[src/rtl/whirlpool_pkg.sv]
// Shared Whirlpool definitions: FSM encoding, word width and the 4-bit mini-boxes
// E, Einv and R used by both the forward and the inverse S-box.
package whirlpool_pkg;

    localparam int WORD_W = 64;

    typedef enum logic [1:0] {
        ST_IDLE = 2'd0,
        ST_BUSY = 2'd1,
        ST_DONE = 2'd2
    } state_e;

    function automatic logic [3:0] e_box(input logic [3:0] v);
        logic [3:0] r;
        case (v)
            4'h0: r = 4'h1;  4'h1: r = 4'hB;  4'h2: r = 4'h9;  4'h3: r = 4'hC;
            4'h4: r = 4'hD;  4'h5: r = 4'h6;  4'h6: r = 4'hF;  4'h7: r = 4'h3;
            4'h8: r = 4'hE;  4'h9: r = 4'h8;  4'hA: r = 4'h7;  4'hB: r = 4'h4;
            4'hC: r = 4'hA;  4'hD: r = 4'h2;  4'hE: r = 4'h5;  default: r = 4'h0;
        endcase
        return r;
    endfunction

    function automatic logic [3:0] einv_box(input logic [3:0] v);
        logic [3:0] r;
        case (v)
            4'h0: r = 4'hF;  4'h1: r = 4'h0;  4'h2: r = 4'hD;  4'h3: r = 4'h7;
            4'h4: r = 4'hB;  4'h5: r = 4'hE;  4'h6: r = 4'h5;  4'h7: r = 4'hA;
            4'h8: r = 4'h9;  4'h9: r = 4'h2;  4'hA: r = 4'hC;  4'hB: r = 4'h1;
            4'hC: r = 4'h3;  4'hD: r = 4'h4;  4'hE: r = 4'h8;  default: r = 4'h6;
        endcase
        return r;
    endfunction

    function automatic logic [3:0] r_box(input logic [3:0] v);
        logic [3:0] r;
        case (v)
            4'h0: r = 4'h7;  4'h1: r = 4'hC;  4'h2: r = 4'hB;  4'h3: r = 4'hD;
            4'h4: r = 4'hE;  4'h5: r = 4'h4;  4'h6: r = 4'h9;  4'h7: r = 4'hF;
            4'h8: r = 4'h6;  4'h9: r = 4'h3;  4'hA: r = 4'h8;  4'hB: r = 4'hA;
            4'hC: r = 4'h2;  4'hD: r = 4'h5;  4'hE: r = 4'h1;  default: r = 4'h0;
        endcase
        return r;
    endfunction

endpackage

[src/rtl/whirlpool_inv_sbox.sv]
// Combinational Whirlpool inverse S-box built from the E/Einv/R mini-boxes.
import whirlpool_pkg::*;

module whirlpool_inv_sbox (
    input  logic [7:0] in_byte,
    output logic [7:0] out_byte
);

    logic [3:0] p;
    logic [3:0] q;
    logic [3:0] d;

    // Undo the forward output boxes first, then the shared R term cancels out.
    assign p = e_box(in_byte[3:0]);
    assign q = einv_box(in_byte[7:4]);
    assign d = r_box(p ^ q);

    assign out_byte = {einv_box(q ^ d), e_box(p ^ d)};

endmodule

[src/rtl/whirlpool_inv_sub_bytes.sv]
// Inverse SubBytes for one 64-bit Whirlpool row, LANES bytes per cycle (LANES in 1,2,4,8).
import whirlpool_pkg::*;

module whirlpool_inv_sub_bytes #(
    parameter int LANES = 2
) (
    input  logic        clk,
    input  logic        rst,
    input  logic        in_valid,
    output logic        in_ready,
    input  logic [63:0] in_data,
    output logic        out_valid,
    input  logic        out_ready,
    output logic [63:0] out_data,
    output logic        busy
);

    localparam int         STEPS    = 8 / LANES;
    localparam int         LANE_W   = 8 * LANES;
    localparam logic [2:0] LAST_CNT = 3'(STEPS - 1);

    state_e              state_q, state_d;
    logic [WORD_W-1:0]   work_q, work_d;
    logic [2:0]          cnt_q, cnt_d;
    logic                in_ready_q, in_ready_d;
    logic                out_valid_q, out_valid_d;
    logic                busy_q, busy_d;
    logic [LANE_W-1:0]   sub_bytes;
    logic [WORD_W-1:0]   shifted;

    for (genvar gi = 0; gi < LANES; gi++) begin : g_lane
        whirlpool_inv_sbox u_sbox (
            .in_byte  (work_q[8*gi +: 8]),
            .out_byte (sub_bytes[8*gi +: 8])
        );
    end

    // Results enter at the top, so after STEPS shifts every byte is back in place.
    if (LANES == 8) begin : g_full
        assign shifted = sub_bytes;
    end else begin : g_part
        assign shifted = {sub_bytes, work_q[WORD_W-1:LANE_W]};
    end

    always_comb begin
        state_d = state_q;
        work_d  = work_q;
        cnt_d   = cnt_q;
        case (state_q)
            ST_IDLE: begin
                if (in_valid) begin
                    work_d  = in_data;
                    cnt_d   = 3'd0;
                    state_d = ST_BUSY;
                end
            end
            ST_BUSY: begin
                work_d = shifted;
                cnt_d  = cnt_q + 3'd1;
                if (cnt_q == LAST_CNT) begin
                    state_d = ST_DONE;
                end
            end
            ST_DONE: begin
                if (out_ready) begin
                    state_d = ST_IDLE;
                end
            end
            default: state_d = ST_IDLE;
        endcase
        in_ready_d  = (state_d == ST_IDLE);
        out_valid_d = (state_d == ST_DONE);
        busy_d      = (state_d == ST_BUSY);
    end

    always_ff @(posedge clk) begin
        if (rst) begin
            state_q     <= ST_IDLE;
            work_q      <= '0;
            cnt_q       <= '0;
            in_ready_q  <= 1'b1;
            out_valid_q <= 1'b0;
            busy_q      <= 1'b0;
        end else begin
            state_q     <= state_d;
            work_q      <= work_d;
            cnt_q       <= cnt_d;
            in_ready_q  <= in_ready_d;
            out_valid_q <= out_valid_d;
            busy_q      <= busy_d;
        end
    end

    assign in_ready  = in_ready_q;
    assign out_valid = out_valid_q;
    assign busy      = busy_q;
    assign out_data  = work_q;

endmodule

[config.mk]
export PLATFORM = ihp-sg13g2
export DESIGN_NAME = whirlpool_inv_sub_bytes
export DESIGN_NICKNAME = d
export VERILOG_FILES = /design/src/rtl/whirlpool_pkg.sv /design/src/rtl/whirlpool_inv_sbox.sv /design/src/rtl/whirlpool_inv_sub_bytes.sv
export SDC_FILE = /design/constraint.sdc
export NUM_CORES = 1
export LEC_CHECK = 0
export BUFFER_PORTS_ARGS = -buffer_cell sg13g2_buf_1
export CORE_ASPECT_RATIO = 0.7
export CORE_MARGIN = 24
export CORE_UTILIZATION = 40
export CTS_BUF_LIST = sg13g2_buf_16
export CTS_CLUSTER_SIZE = 6
export DETAILED_ROUTE_END_ITERATION = 8
export PLACE_DENSITY = 0.72
export SYNTH_ARGS = -nofsm -noshare
export SYNTH_HDL_FRONTEND = slang
export SYNTH_SLANG_ARGS = --single-unit
[constraint.sdc]
create_clock -name clk -period 1.7 [get_ports clk]
set_clock_uncertainty 0.05 [all_clocks]
set_input_delay 0.17 -clock clk [delete_from_list [all_inputs] [get_ports clk]]
set_output_delay 0.17 -clock clk [all_outputs]
set_load 0.1 [all_outputs]
======== Word level (Yosys, flattened, before mapping) ========
Memories as Yosys holds them, arrays and structs flattened. A register that Yosys moved wholly into a read port is not among the register bits.
Index checks and enable logic that the tools add are counted.
storage, ports and cells
  ROM bits ................................ 640
  flip-flop bits (word level) ............. 72
  output and inout bits ................... 67
  memories ................................ 10
  bits of input ports ..................... 68
  word-level logic and storage cells ...... 49
operators by class
  reductions and logical operators ........ 4
  $add $sub $neg .......................... 1
  equality and inequality tests ........... 6
  bitwise operators ....................... 6
  multiplexer cells ....................... 16
memories
  memory            depth  width  read ports  clocked after Yosys merged registers in  write ports  line                 RTL
  (name not given)  16     4      1           0                                        0            whirlpool_pkg.sv:15  case (v)
  (name not given)  16     4      1           0                                        0            whirlpool_pkg.sv:26  case (v)
  (name not given)  16     4      1           0                                        0            whirlpool_pkg.sv:37  case (v)
  (name not given)  16     4      1           1                                        0            whirlpool_pkg.sv:26
  (name not given)  16     4      1           1                                        0            whirlpool_pkg.sv:15
  (name not given)  16     4      1           0                                        0            whirlpool_pkg.sv:15
  +4 memories       -      -      -           -                                        -            -
operators with widths
  cell                                                             number
  64-bit one-hot mux with 2 select lines                           1
  64-bit 2-to-1 mux                                                1
  4-bit 2-to-1 mux                                                 8
  4-bit bitwise XOR                                                6
  2-bit 2-to-1 mux                                                 3
  2-bit one-hot mux with 3 select lines                            1
  3-bit one-hot mux with 2 select lines                            1
  2-bit by 1-bit == test with 1-bit output, second input constant  2
  2-bit == test, second input constant                             2
  2-bit logical NOT                                                2
  3-bit by 1-bit adder with 3-bit output, second input constant    1
  3-bit by 2-bit == test with 1-bit output, second input constant  1
  3-bit 2-to-1 mux                                                 1
  2-bit inequality test, second input constant                     1
  2-bit AND reduction                                              1
  2-bit nonzero test                                               1

======== Logic depth before layout (Yosys ltp) ========
Gate-level depths: netlist of the first run.
An unclocked memory read counts as a cell.
  word-level depth ........................ 7
  gate-level depth with buffers ........... 10
  mapped depth without buffers ............ 7

======== Modules after synthesis ========
Synthesis of the first run repeated with hierarchy kept, for this count alone.
unflattened totals
  cell total of the unflattened synthesis .. 664
  area total of the unflattened synthesis .. 9793.5 µm²
by module, submodules not included
  module                   cells each  sequential area each (µm²)  times used  area each (µm²)
  whirlpool_inv_sub_bytes  440         3429.2                      1           7293.8
  whirlpool_inv_sbox       112         0.0                         2           1249.9

======== Least setup slack after synthesis of the first run ========
No wires, ideal clock.
  kind .................................... register -> register
  from .................................... register state_q[1]
  to ...................................... register g_lane[0].u_sbox.q[3] (netlist name)
  setup slack ............................. -0.133 ns
  arrival time ............................ 1.667 ns
  cell stages (with the launch flop) ...... 10
  setup time .............................. 0.116 ns
  clock period less this slack ............ 1.833 ns
  buffers on the path ..................... 3
  cell sequence ........................... dfrbpq_1 -> buf_2 -> nor2b_1 -> buf_2 -> buf_2 -> mux2_1 -> a21oi_1 -> mux2_1 -> a22oi_1 -> or2_1
between the ends
  cells in the longest elaborated chain, start to end .. 5
  elaborated cells on any way between the ends .. 8
  those cells by class .................... eq/ne: 2; mux: 3; reduce/logical: 3
RTL lines
  element                                                                        line                           RTL
  start, declared                                                                whirlpool_inv_sub_bytes.sv:22  state_e state_q, state_d;
  start signal, assigned                                                         whirlpool_inv_sub_bytes.sv:85  state_q <= state_d;
  2-bit by 1-bit == test with 1-bit output or 2-bit logical NOT (tied branches)  whirlpool_inv_sub_bytes.sv:49  case (state_q)
  2-bit nonzero test (no source line) or 2-bit inequality test (tied branches)   -
  2-bit AND reduction (no source line)                                           -
  4-bit 2-to-1 mux (no source line) * (2 in a row)                               -
Mark *: on every way between the ends. The rest lies on a longest branch, timed or not.
A chain may end at the register's enable or synchronous reset.

======== Worst setup path in the final report of the first run ========
  from .................................... register g_lane[0].u_sbox.q[2] (netlist name)
  to ...................................... register work_q[55] (netlist: out_data[55])
between the ends
  cells in the longest elaborated chain, start to end .. 5
RTL lines
  element                                   line                           RTL
  4-bit bitwise XOR                         whirlpool_inv_sbox.sv:16       assign d = r_box(p ^ q);
  memory read 16 x 4 bit                    -
  4-bit bitwise XOR *                       whirlpool_inv_sbox.sv:18       assign out_byte = {einv_box(q ^ d), e_box(p ^ d)};
  memory read 16 x 4 bit *                  -
  64-bit one-hot mux with 2 select lines *  whirlpool_inv_sub_bytes.sv:49
  end signal, assigned                      whirlpool_inv_sub_bytes.sv:86  work_q <= work_d;
  end, declared                             whirlpool_inv_sub_bytes.sv:23  logic [WORD_W-1:0] work_q, work_d;
Marked as above.

==> results_dict.tcl, run 1 <==
set metrics [dict create \
    cts_buffers 17 \
    path_class "reg -> reg" \
    cts_sinks 86 \
    min_period_over_period_pct 95.2 \
    slew_violations 0 \
    grt_util_all_layers_pct 7.91 \
    dieHeight_um 186 \
    synth_seq_cells 86 \
    synth-seq-area-share_pct 38.6 \
    dpl.cell_count 1028 \
    min_path_cells 3 \
    cp-end-kind "register" \
    routed_wl_um 27900 \
    synthDistinctLibCells 32 \
    dp_hpwl_um 23200 \
    max_slew_margin_pct 80.8 \
    root_buffer "buf_16" \
    syn_to_final_growth_pct 25.9 \
    place_ws_ns 0.0258 \
    yosys.area.top_type_share_pct 38.6 \
    grt_overflow 0 \
    cts_buffer_depth 2 \
    first_pass_iters 5 \
    initial_utilization_pct 41.8 \
    reg2reg_depth 11 \
    powerDensity_nw_per_um2 577 \
    cts_tree "done" \
    fmax_mhz 618 \
    ant_nets 0 \
    setup_viol 0 \
    mostFrequentLayoutCell "buf_1" \
    tap_cells 0 \
    pin_count 135 \
    worst-path-max-fanout 7 \
    fill_cells 1546 \
    core_sq_um 26100 \
    p_leak_nw 834 \
    finalHoldViolCount 0 \
    cap_violations 0 \
    syn_avg_cell_area_sq_um 14.1 \
    drt_iter0_markers 319 \
    final_net_count 1137 \
    tightest_slew_ns 0.480 \
    syn_inst 773 \
    viasPerCell 5.72 \
    cp_data_required_time_ns 1.73 \
    antenna_cells 0 \
    grt_pass1_wl_um 41500 \
    drc 0 \
    vias 6186 \
    hold_path_class "in -> reg" \
    seq_area_sq_um 4230 \
    synthTopCellsByArea "dfrbpq_1 39%, nor2_1 9.7%, a22oi_1 5.1%" \
    whs_ns 0.143 \
    gp_congestion 0.578 \
    ir_drop_mv 10.7 \
    drv_fanout 1 \
    min_period_ns 1.62 \
    port_buffers 134 \
    antenna_found_initial 0 \
    violations "max-fanout violations" \
    clock_latency_ns 0.22 \
    multi_input_area_sq_um 5820 \
    rows 35 \
    startpoint_type "register" \
    cp.arrival_ns 1.64 \
    synthesis.area_sq_um 10900 \
    synth_largest_area_cell "dfrbpq_1" \
    setup_tns_ns 0 \
    final_cell_mix "239 x buf_1, 144 x nor2_1, 86 x tiehi" \
    clk_pin_slew_ns 0.03 \
    stdcell_count 1082 \
    routedWlPerCell_um 25.8 \
    layout-drive-gt1-share_pct 5.55 \
    p_total_w 0.00792 \
    status "finished with violations" \
    die_width_um 245 \
    fin_ws_ns 0.0808 \
    ys_warn_count 1 \
    design.die.area_sq_um 45700 \
    h-tree-depth 4 \
    grt_pass1_vias 6346 \
    grt_max_degree 17 \
]
worst max-delay path, cell delays in order, from the launching register on:
cell	delay (ns)
dfrbpq_1	0.24
xor2_1	0.16
buf_2	0.13
buf_2	0.13
nor4_1	0.06
a221oi_1	0.10
o21ai_1	0.13
buf_2	0.12
buf_2	0.09
nor2b_1	0.08
o21ai_1	0.08
a221oi_1	0.12
Yosys cell counts (all sizes together):
cell type	number
nor2	145
mux2	32
dfrbpq	86
o21ai	42
and2	16
xnor2	24
inv	37
nor3	48
xor2	15
nor2b	20
nand4	6
a21oi	57
nand2b	17
nand2	21
and3	2
or3	2
or2	7
a22oi	51
tiehi	1
a21o	22
nor4	6
buf	73
a221oi	23
nand3b	6
and4	1
nand3	13
logic make-up (layout without fill, tap and decap cells):
| logic type | after synthesis | in the layout | share of synthesized area [%] |
|---|---|---|---|
| simple gates | 310 | 310 | 23.6 |
| compound gates | 195 | 195 | 18.9 |
| buf+inv | 110 | 334 | 8.20 |
| flops | 86 | 86 | 38.6 |
| xor+xnor | 39 | 39 | 5.19 |
| mux | 32 | 32 | 5.36 |
| other cells | 1 | 86 | 0.0666 |
final timing paths:
| check | slack [ns] | endpoint | from |
|---|---|---|---|
| setup / recovery | 0.08 | out_data[55] | g_lane[0].u_sbox.q[2] |
| hold / removal | 0.14 | out_data[56] | in_data[56] |
| setup reg to reg | 0.08 | out_data[55] | g_lane[0].u_sbox.q[2] |
| hold reg to reg | 0.27 | out_data[32] | out_data[32] |
cell type report:
class | instances | area share [%]
Multi-Input combinational cell | 576 | 42.4
Clock buffer | 17 | 5.62
Inverter | 37 | 1.48
Tie cell | 86 | 4.55
Timing Repair Buffer | 265 | 14.6
Sequential cell | 86 | 30.8
Clock inverter | 15 | 0.595
state kept, by name (all words and copies together), names as in the netlist:
register         count
cnt_q                3
g_lane.u_sbox.p      8
g_lane.u_sbox.q      8
in_ready             1
out_data            64
state_q              2
per-layer routing:
layer	global-route usage [%]	vias to the layer above	part of all wire, %	wire length, um
Metal5	0	-	0.039	11
Metal4	0	2	2.2	611
Metal3	15.0	129	52	14400
Metal2	16.8	2797	46	12800
Metal1	-	3258	-	-
through the flow:
step	instance area (sq um)	utilization, %
after floorplan	11500	-
after global placement	12600	48.5
after detailed placement	12600	48.5
after CTS	13500	51.7
after global routing	13700	52.6
final	13700	52.6
report_power, final:
group	switching (W)	total [W]	internal [W]
logic	0.00176	0.00264	0.000885
clock network	0.000685	0.00215	0.00147
registers	0.000130	0.00313	0.00300
total	0.00257	0.00792	0.00535
what timing repair did:
action                                  in CTS  in global routing
endpoints found under the setup margin       0                 17
hold buffers                                 0                  0
setup buffers                                0                 22
gates resized for setup                      0                 18
No activity file was read; power rests on OpenSTA's default activity.
==> run 2: changes to the inputs <==
- ABC_AREA: default -> 1
- CORE_MARGIN: 24 -> 25
- PLACE_DENSITY: 0.72 -> 0.73
- clock period: 1.7 -> 1.9 ns (I/O delays scaled with it)
==> run 2 against run 1 <==
Compared with the run above: the run still ends with max-fanout violations unresolved; combinational power fell by 15%; hold slack improved by 0.029 ns; area after synthesis fell by 14%; sequential power fell by 9.6%.
==> results_dict.tcl, run 2 <==
set metrics [dict create \
    worst-path-max-fanout 8 \
    pwr-share-clk_pct 27.5 \
    max_slew_margin_pct 81.2 \
    reg2reg_to "g_lane[0].u_sbox.q[2]" \
    core_sq_um 22800 \
    syn_avg_cell_area_sq_um 14.1 \
    dp_hpwl_um 20900 \
    intPower_w 0.00464 \
    startpoint_type "register" \
    crit_end "g_lane[0].u_sbox.q[2]" \
    antenna_cells 0 \
    path_class "reg -> reg" \
    yosys.area.top_type_share_pct 44.7 \
    layout-drive-gt1-share_pct 4.73 \
    hold_path_class "in -> reg" \
    clk_pin_slew_ns 0.02 \
    violations "max-fanout violations" \
    cp_data_required_time_ns 1.94 \
    p_leak_nw 736 \
    cap_violations 0 \
    setup_tns_ns 0 \
    tightest_slew_ns 0.472 \
    synthDistinctLibCells 30 \
    rsz0062_at_grt "false" \
    seqPwrFrac_pct 40.5 \
    routedWlPerCell_um 26.7 \
    first_pass_iters 4 \
    root_buffer "buf_16" \
    tap_cells 0 \
    ys_warn_count 1 \
    drc 0 \
    grt_max_degree 17 \
    pin_count 135 \
    cp-end-kind "register" \
    min_period_over_period_pct 89.0 \
    synthesis.area_sq_um 9420 \
    cts_buffer_depth 2 \
    crit_start "state_q[0]" \
    synth_largest_area_cell "dfrbpq_1" \
    cts_hold_buf 0 \
    final_cell_mix "185 x buf_1, 105 x nand2_1, 86 x dfrbpq_1, 86 x tiehi, 77 x nor2_1" \
    final_net_count 990 \
    yosys.cell_count.top_type "nand2_1" \
    stdcell_count 930 \
    reg2reg_from "state_q[0]" \
    initial_utilization_pct 41.3 \
    synth_seq_cells 86 \
    drv_fanout 1 \
    rows 33 \
    min_path_cells 3 \
    grt_pass1_wl_um 37400 \
    ant_nets 0 \
    synth-seq-area-share_pct 44.7 \
    dieHeight_um 178 \
    fmax_mhz 591 \
    status "finished with violations" \
    cts_sinks 86 \
    cts_buffers 17 \
    p_sw_w 0.00234 \
    ir_drop_mv 11.0 \
    drt_iter0_markers 235 \
    pwr-share-comb_pct 32.1 \
    syn_inst 666 \
    cts_resized 0 \
    grt_util_all_layers_pct 8.07 \
    finalHoldViolCount 0 \
    design.die.area_sq_um 41600 \
    setup_viol 0 \
    grt_pass1_vias 5378 \
    dpl.cell_count 903 \
    clock_latency_ns 0.21 \
    synthTopCellsByCount "105 x nand2_1, 86 x dfrbpq_1, 77 x nor2_1, 58 x a21oi_1, 56 x o21ai_1" \
    p_sw_share_pct 33.5 \
    port_buffers 134 \
    antenna_found_initial 0 \
    die_width_um 233 \
    syn_to_final_growth_pct 26.2 \
    grt_overflow 0 \
    largest_reg_flops 64 \
    synthFlopType "dfrbpq_1" \
    viasPerCell 5.54 \
    h-tree-depth 4 \
    powerDensity_nw_per_um2 588 \
    rrSetupSlack_ns 0.21 \
    vias 5155 \
    cts_setup_buffers 0 \
    mostFrequentLayoutCell "buf_1" \
    slew_violations 0 \
    synthTopCellsByArea "dfrbpq_1 45%, nand2_1 8.1%, nor2_1 5.9%" \
    cp.arrival_ns 1.73 \
    cts_tree "done" \
    gp_congestion 0.556 \
    p_total_w 0.00698 \
    min_period_ns 1.69 \
    routed_wl_um 24800 \
    reg2reg_depth 12 \
]
## run 2: cell count changes after synthesis, moves of 13 or more
cell and change:
a221oi_1 -13, nor2_1 -68, o21ai_1 +14, nor3_1 -42, mux2_1 -30, buf_1 -22, nand2_1 +84, buf_2 -14
and2_1 -16, a22oi_1 -17, nand3_1 +17
## run 2: power groups by stage
stage | clock network, W | registers [W] | logic, W
5_1_grt | 0.00200 | 0.00285 | 0.00246
2_1_floorplan | 0 | 0.00330 | 0.00128
6_report | 0.00192 | 0.00283 | 0.00224
3_5_place_dp | 0 | 0.00284 | 0.00222
4_1_cts | 0.00194 | 0.00283 | 0.00223
3_3_place_gp | 0 | 0.00284 | 0.00219
## run 2: how the worst min path moves through the flow
stage / startpoint / to / slack [ns]
2_1_floorplan: rst / out_data[14] / 0.20
3_3_place_gp: cnt_q[1] / cnt_q[1] / 0.24
3_5_place_dp: cnt_q[1] / cnt_q[1] / 0.24
4_1_cts: in_data[60] / out_data[60] / 0.15
5_1_grt: in_data[58] / out_data[58] / 0.16
6_report: in_data[63] / out_data[63] / 0.17
## run 2: cells by family after synthesis
family | Yosys count | share of synthesized area, %
AOI/OAI and AO/OA | 180 | 19.5
xor gates and xnor gates | 30 | 4.62
buffers and inverters | 88 | 6.84
DFF | 86 | 44.7
other | 1 | 0.0771
and+or+nand+nor | 281 | 24.2
## run 2: area by class of cell
class                   instances  area (sq um)
repair buffers                186          1350
inverters                      54           314
tie cells                      86           624
clock inverters                10          54.4
multi-input cells             491          4550
flip-flops and latches         86          4210
clock buffers                  17           771
fillers                      1359         10900
## run 2: worst max-delay path, cell delays in order, from the launching register on
cell      delay [ns]
dfrbpq_1        0.23
inv_1           0.06
nor2_2          0.09
buf_2           0.15
buf_1           0.16
buf_1           0.13
nor2_1          0.05
a221oi_1        0.16
inv_1           0.12
nor3_1          0.16
a21oi_1         0.12
nand2_1         0.05
o21ai_1         0.05
## run 2: per-stage QoR
stage / utilization [%] / worst slack (ns) / hold slack [ns] / instance area (sq um)
final: 52.1 / 0.209 / 0.172 / 11900
after global routing: 52.1 / 0.00914 / 0.158 / 11900
after CTS: 52.1 / 0.207 / 0.149 / 11900
after detailed placement: 48.5 / 0.228 / 0.237 / 11100
after global placement: 48.5 / 0.244 / 0.235 / 11100
after floorplan: - / 0.168 / 0.204 / 10000
## run 2: per-layer routing
metal	part of all wire [%]	vias up	global-route usage [%]	wire length, um
Metal1	-	2726	-	-
Metal2	47	2323	18.2	11700
Metal3	50	104	14.4	12400
Metal4	2.7	2	0.0427	674
Metal5	0.12	-	0	31
==> run 3: changes to the inputs <==
- CELL_PAD_IN_SITES_DETAIL_PLACEMENT: default -> 1
- CELL_PAD_IN_SITES_GLOBAL_PLACEMENT: default -> 1
- PLACE_DENSITY: 0.73 -> 0.9
==> run 3 against run 2 <==
Compared with the run above: the run still ends with max-fanout violations unresolved; die area did not move; hold slack got worse by 0.0066 ns; maximum frequency down 1.9%; design area rose by 0.15%; non-clock buffer count is the same; sequential share of layout area down 0.054 points; largest cell class unchanged.
==> results_dict.tcl, run 3 (synthesis gave the netlist of run 2 again) <==
set metrics [dict create \
    status "finished with violations" \
    violations "max-fanout violations" \
    design.die.area_sq_um 41600 \
    h-tree-depth 4 \
    vias 5401 \
    cts_tree "done" \
    p_leak_nw 634 \
    p_sw_share_pct 34.3 \
    cap_violations 0 \
    root_buffer "buf_16" \
    die_width_um 233 \
    dp_hpwl_um 23000 \
    pin_count 135 \
    gp_congestion 0.567 \
    reg2reg_depth 14 \
    cp_data_required_time_ns 1.95 \
    crit_top_cell "inv_1" \
    worst-path-max-fanout 7 \
    setup_viol 0 \
    finalHoldViolCount 0 \
    mostFrequentLayoutCell "buf_1" \
    ant_nets 0 \
    setup_tns_ns 0 \
    intPower_w 0.00465 \
    cts_sinks 86 \
    pwr-share-comb_pct 32.8 \
    crit_path_top_delay_cell "dfrbpq_1" \
    core_sq_um 22800 \
    wl_metal4_um 531 \
    drt-metal2-wl_um 14700 \
    reg2reg_from "state_q[0]" \
    routedWlPerCell_um 30.8 \
    p_sw_w 0.00243 \
    drv_fanout 1 \
    grt_pass1_wl_um 42900 \
    hold_path_class "in -> reg" \
    final_net_count 990 \
    antenna_cells 0 \
    path_cells "inv_1 > nor2_2 > buf_1 > buf_1 > a21oi_1 > o21ai_1 > inv_1 > nor2_1 > inv_1 > nor2_1 > inv_1 > o21ai_1 > nand2_1 > nand2_1" \
    clock_latency_ns 0.22 \
    cts_hold_buf 0 \
    drc 0 \
    dieHeight_um 178 \
    layout-drive-gt1-share_pct 5.38 \
    tap_cells 0 \
    hp-start "out_ready" \
    fmax_mhz 581 \
    slew_violations 0 \
    dr_wl_metal3_um 13400 \
    slowest_delay_ns 0.24 \
    grt_overflow 0 \
    final_util_pct 52.2 \
    powerDensity_nw_per_um2 595 \
    cp.arrival_ns 1.77 \
    antenna_found_initial 0 \
    clk_pin_slew_ns 0.03 \
    grt_max_degree 17 \
    first_pass_iters 4 \
    ir_drop_mv 31.0 \
    initial_utilization_pct 41.3 \
    path_class "reg -> reg" \
    cts_buffers 17 \
    tightest_slew_ns 0.458 \
    min_path_cells 3 \
    viasPerCell 5.81 \
    grt_pass1_vias 5770 \
    cp-end-kind "register" \
    startpoint_type "register" \
    drt_iter0_markers 318 \
    min_period_over_period_pct 90.7 \
    port_buffers 134 \
    max_slew_margin_pct 81.7 \
    seqPwrFrac_pct 40.0 \
    pwr-share-clk_pct 27.1 \
    rows 33 \
    crit_start "state_q[0]" \
    cts_buffer_depth 2 \
    highest-signal-layer "Metal4" \
    min_period_ns 1.72 \
    final_cell_mix "180 x buf_1, 105 x nand2_1, 86 x dfrbpq_1, 86 x tiehi, 76 x nor2_1" \
    syn_to_final_growth_pct 26.4 \
    grt_util_all_layers_pct 9.21 \
    routed_wl_um 28600 \
    rsz0062_at_grt "false" \
    largest_reg_flops 64 \
]
run 3: cell count changes in the layout (fill, tap and decap cells not counted):
cell,before,now
buf_1,185,180
buf_2,1,5
buf_4,0,1
nor2_2,4,5
nor2_1,77,76
run 3: area by class of cell:
type | instances | area, sq um
tie | 86 | 624
clock inverter | 10 | 54.4
sequential | 86 | 4210
multi-input combinational | 491 | 4560
inverter | 54 | 314
fill | 1690 | 10900
timing repair buffer | 186 | 1370
clock buffer | 17 | 771
run 3: per-stage QoR:
step / area (sq um) / total power (W) / setup slack [ns] / hold slack, ns / std cells
2_1_floorplan: 10000 / 0.00458 / 0.168 / 0.204 / 751
3_3_place_gp: 11000 / 0.00504 / 0.276 / 0.232 / 901
3_5_place_dp: 11000 / 0.00510 / 0.178 / 0.232 / 901
4_1_cts: 11900 / 0.00707 / 0.0927 / 0.144 / 928
5_1_grt: 11900 / 0.00742 / 0.000896 / 0.153 / 930
6_report: 11900 / 0.00708 / 0.177 / 0.165 / 930
run 3: worst max-delay path, delay by kind of cell (launching register included):
kind | cells | cell delay [ns]
AOI/OAI and AO/OA | 3 | 0.29
and+or+nand+nor | 5 | 0.41
DFF | 1 | 0.24
buffers and inverters | 6 | 0.64
run 3: power by group through the flow:
stage	Combinational (W)	Sequential [W]	Clock, W
final	0.00232	0.00283	0.00192
after global routing	0.00254	0.00286	0.00202
after CTS	0.00229	0.00284	0.00194
after detailed placement	0.00225	0.00285	0
after global placement	0.00219	0.00285	0
after floorplan	0.00128	0.00330	0
run 3: worst paths after layout:
| path | end | slack (ns) |
|---|---|---|
| setup / recovery | g_lane[1].u_sbox.q[1] | 0.18 |
| hold / removal | state_q[1] | 0.17 |
| setup reg to reg | g_lane[1].u_sbox.q[1] | 0.18 |
| hold reg to reg | cnt_q[1] | 0.24 |
run 3: layer usage:
layer	vias up	GRT usage, %
Metal1	2730	-
Metal2	2569	22.1
Metal3	102	15.4
Metal4	0	0
Metal5	-	0
run 3: timing repair:
action,in CTS,in global routing
setup buffers,0,2
resized for setup,0,5
setup endpoints to repair,0,9
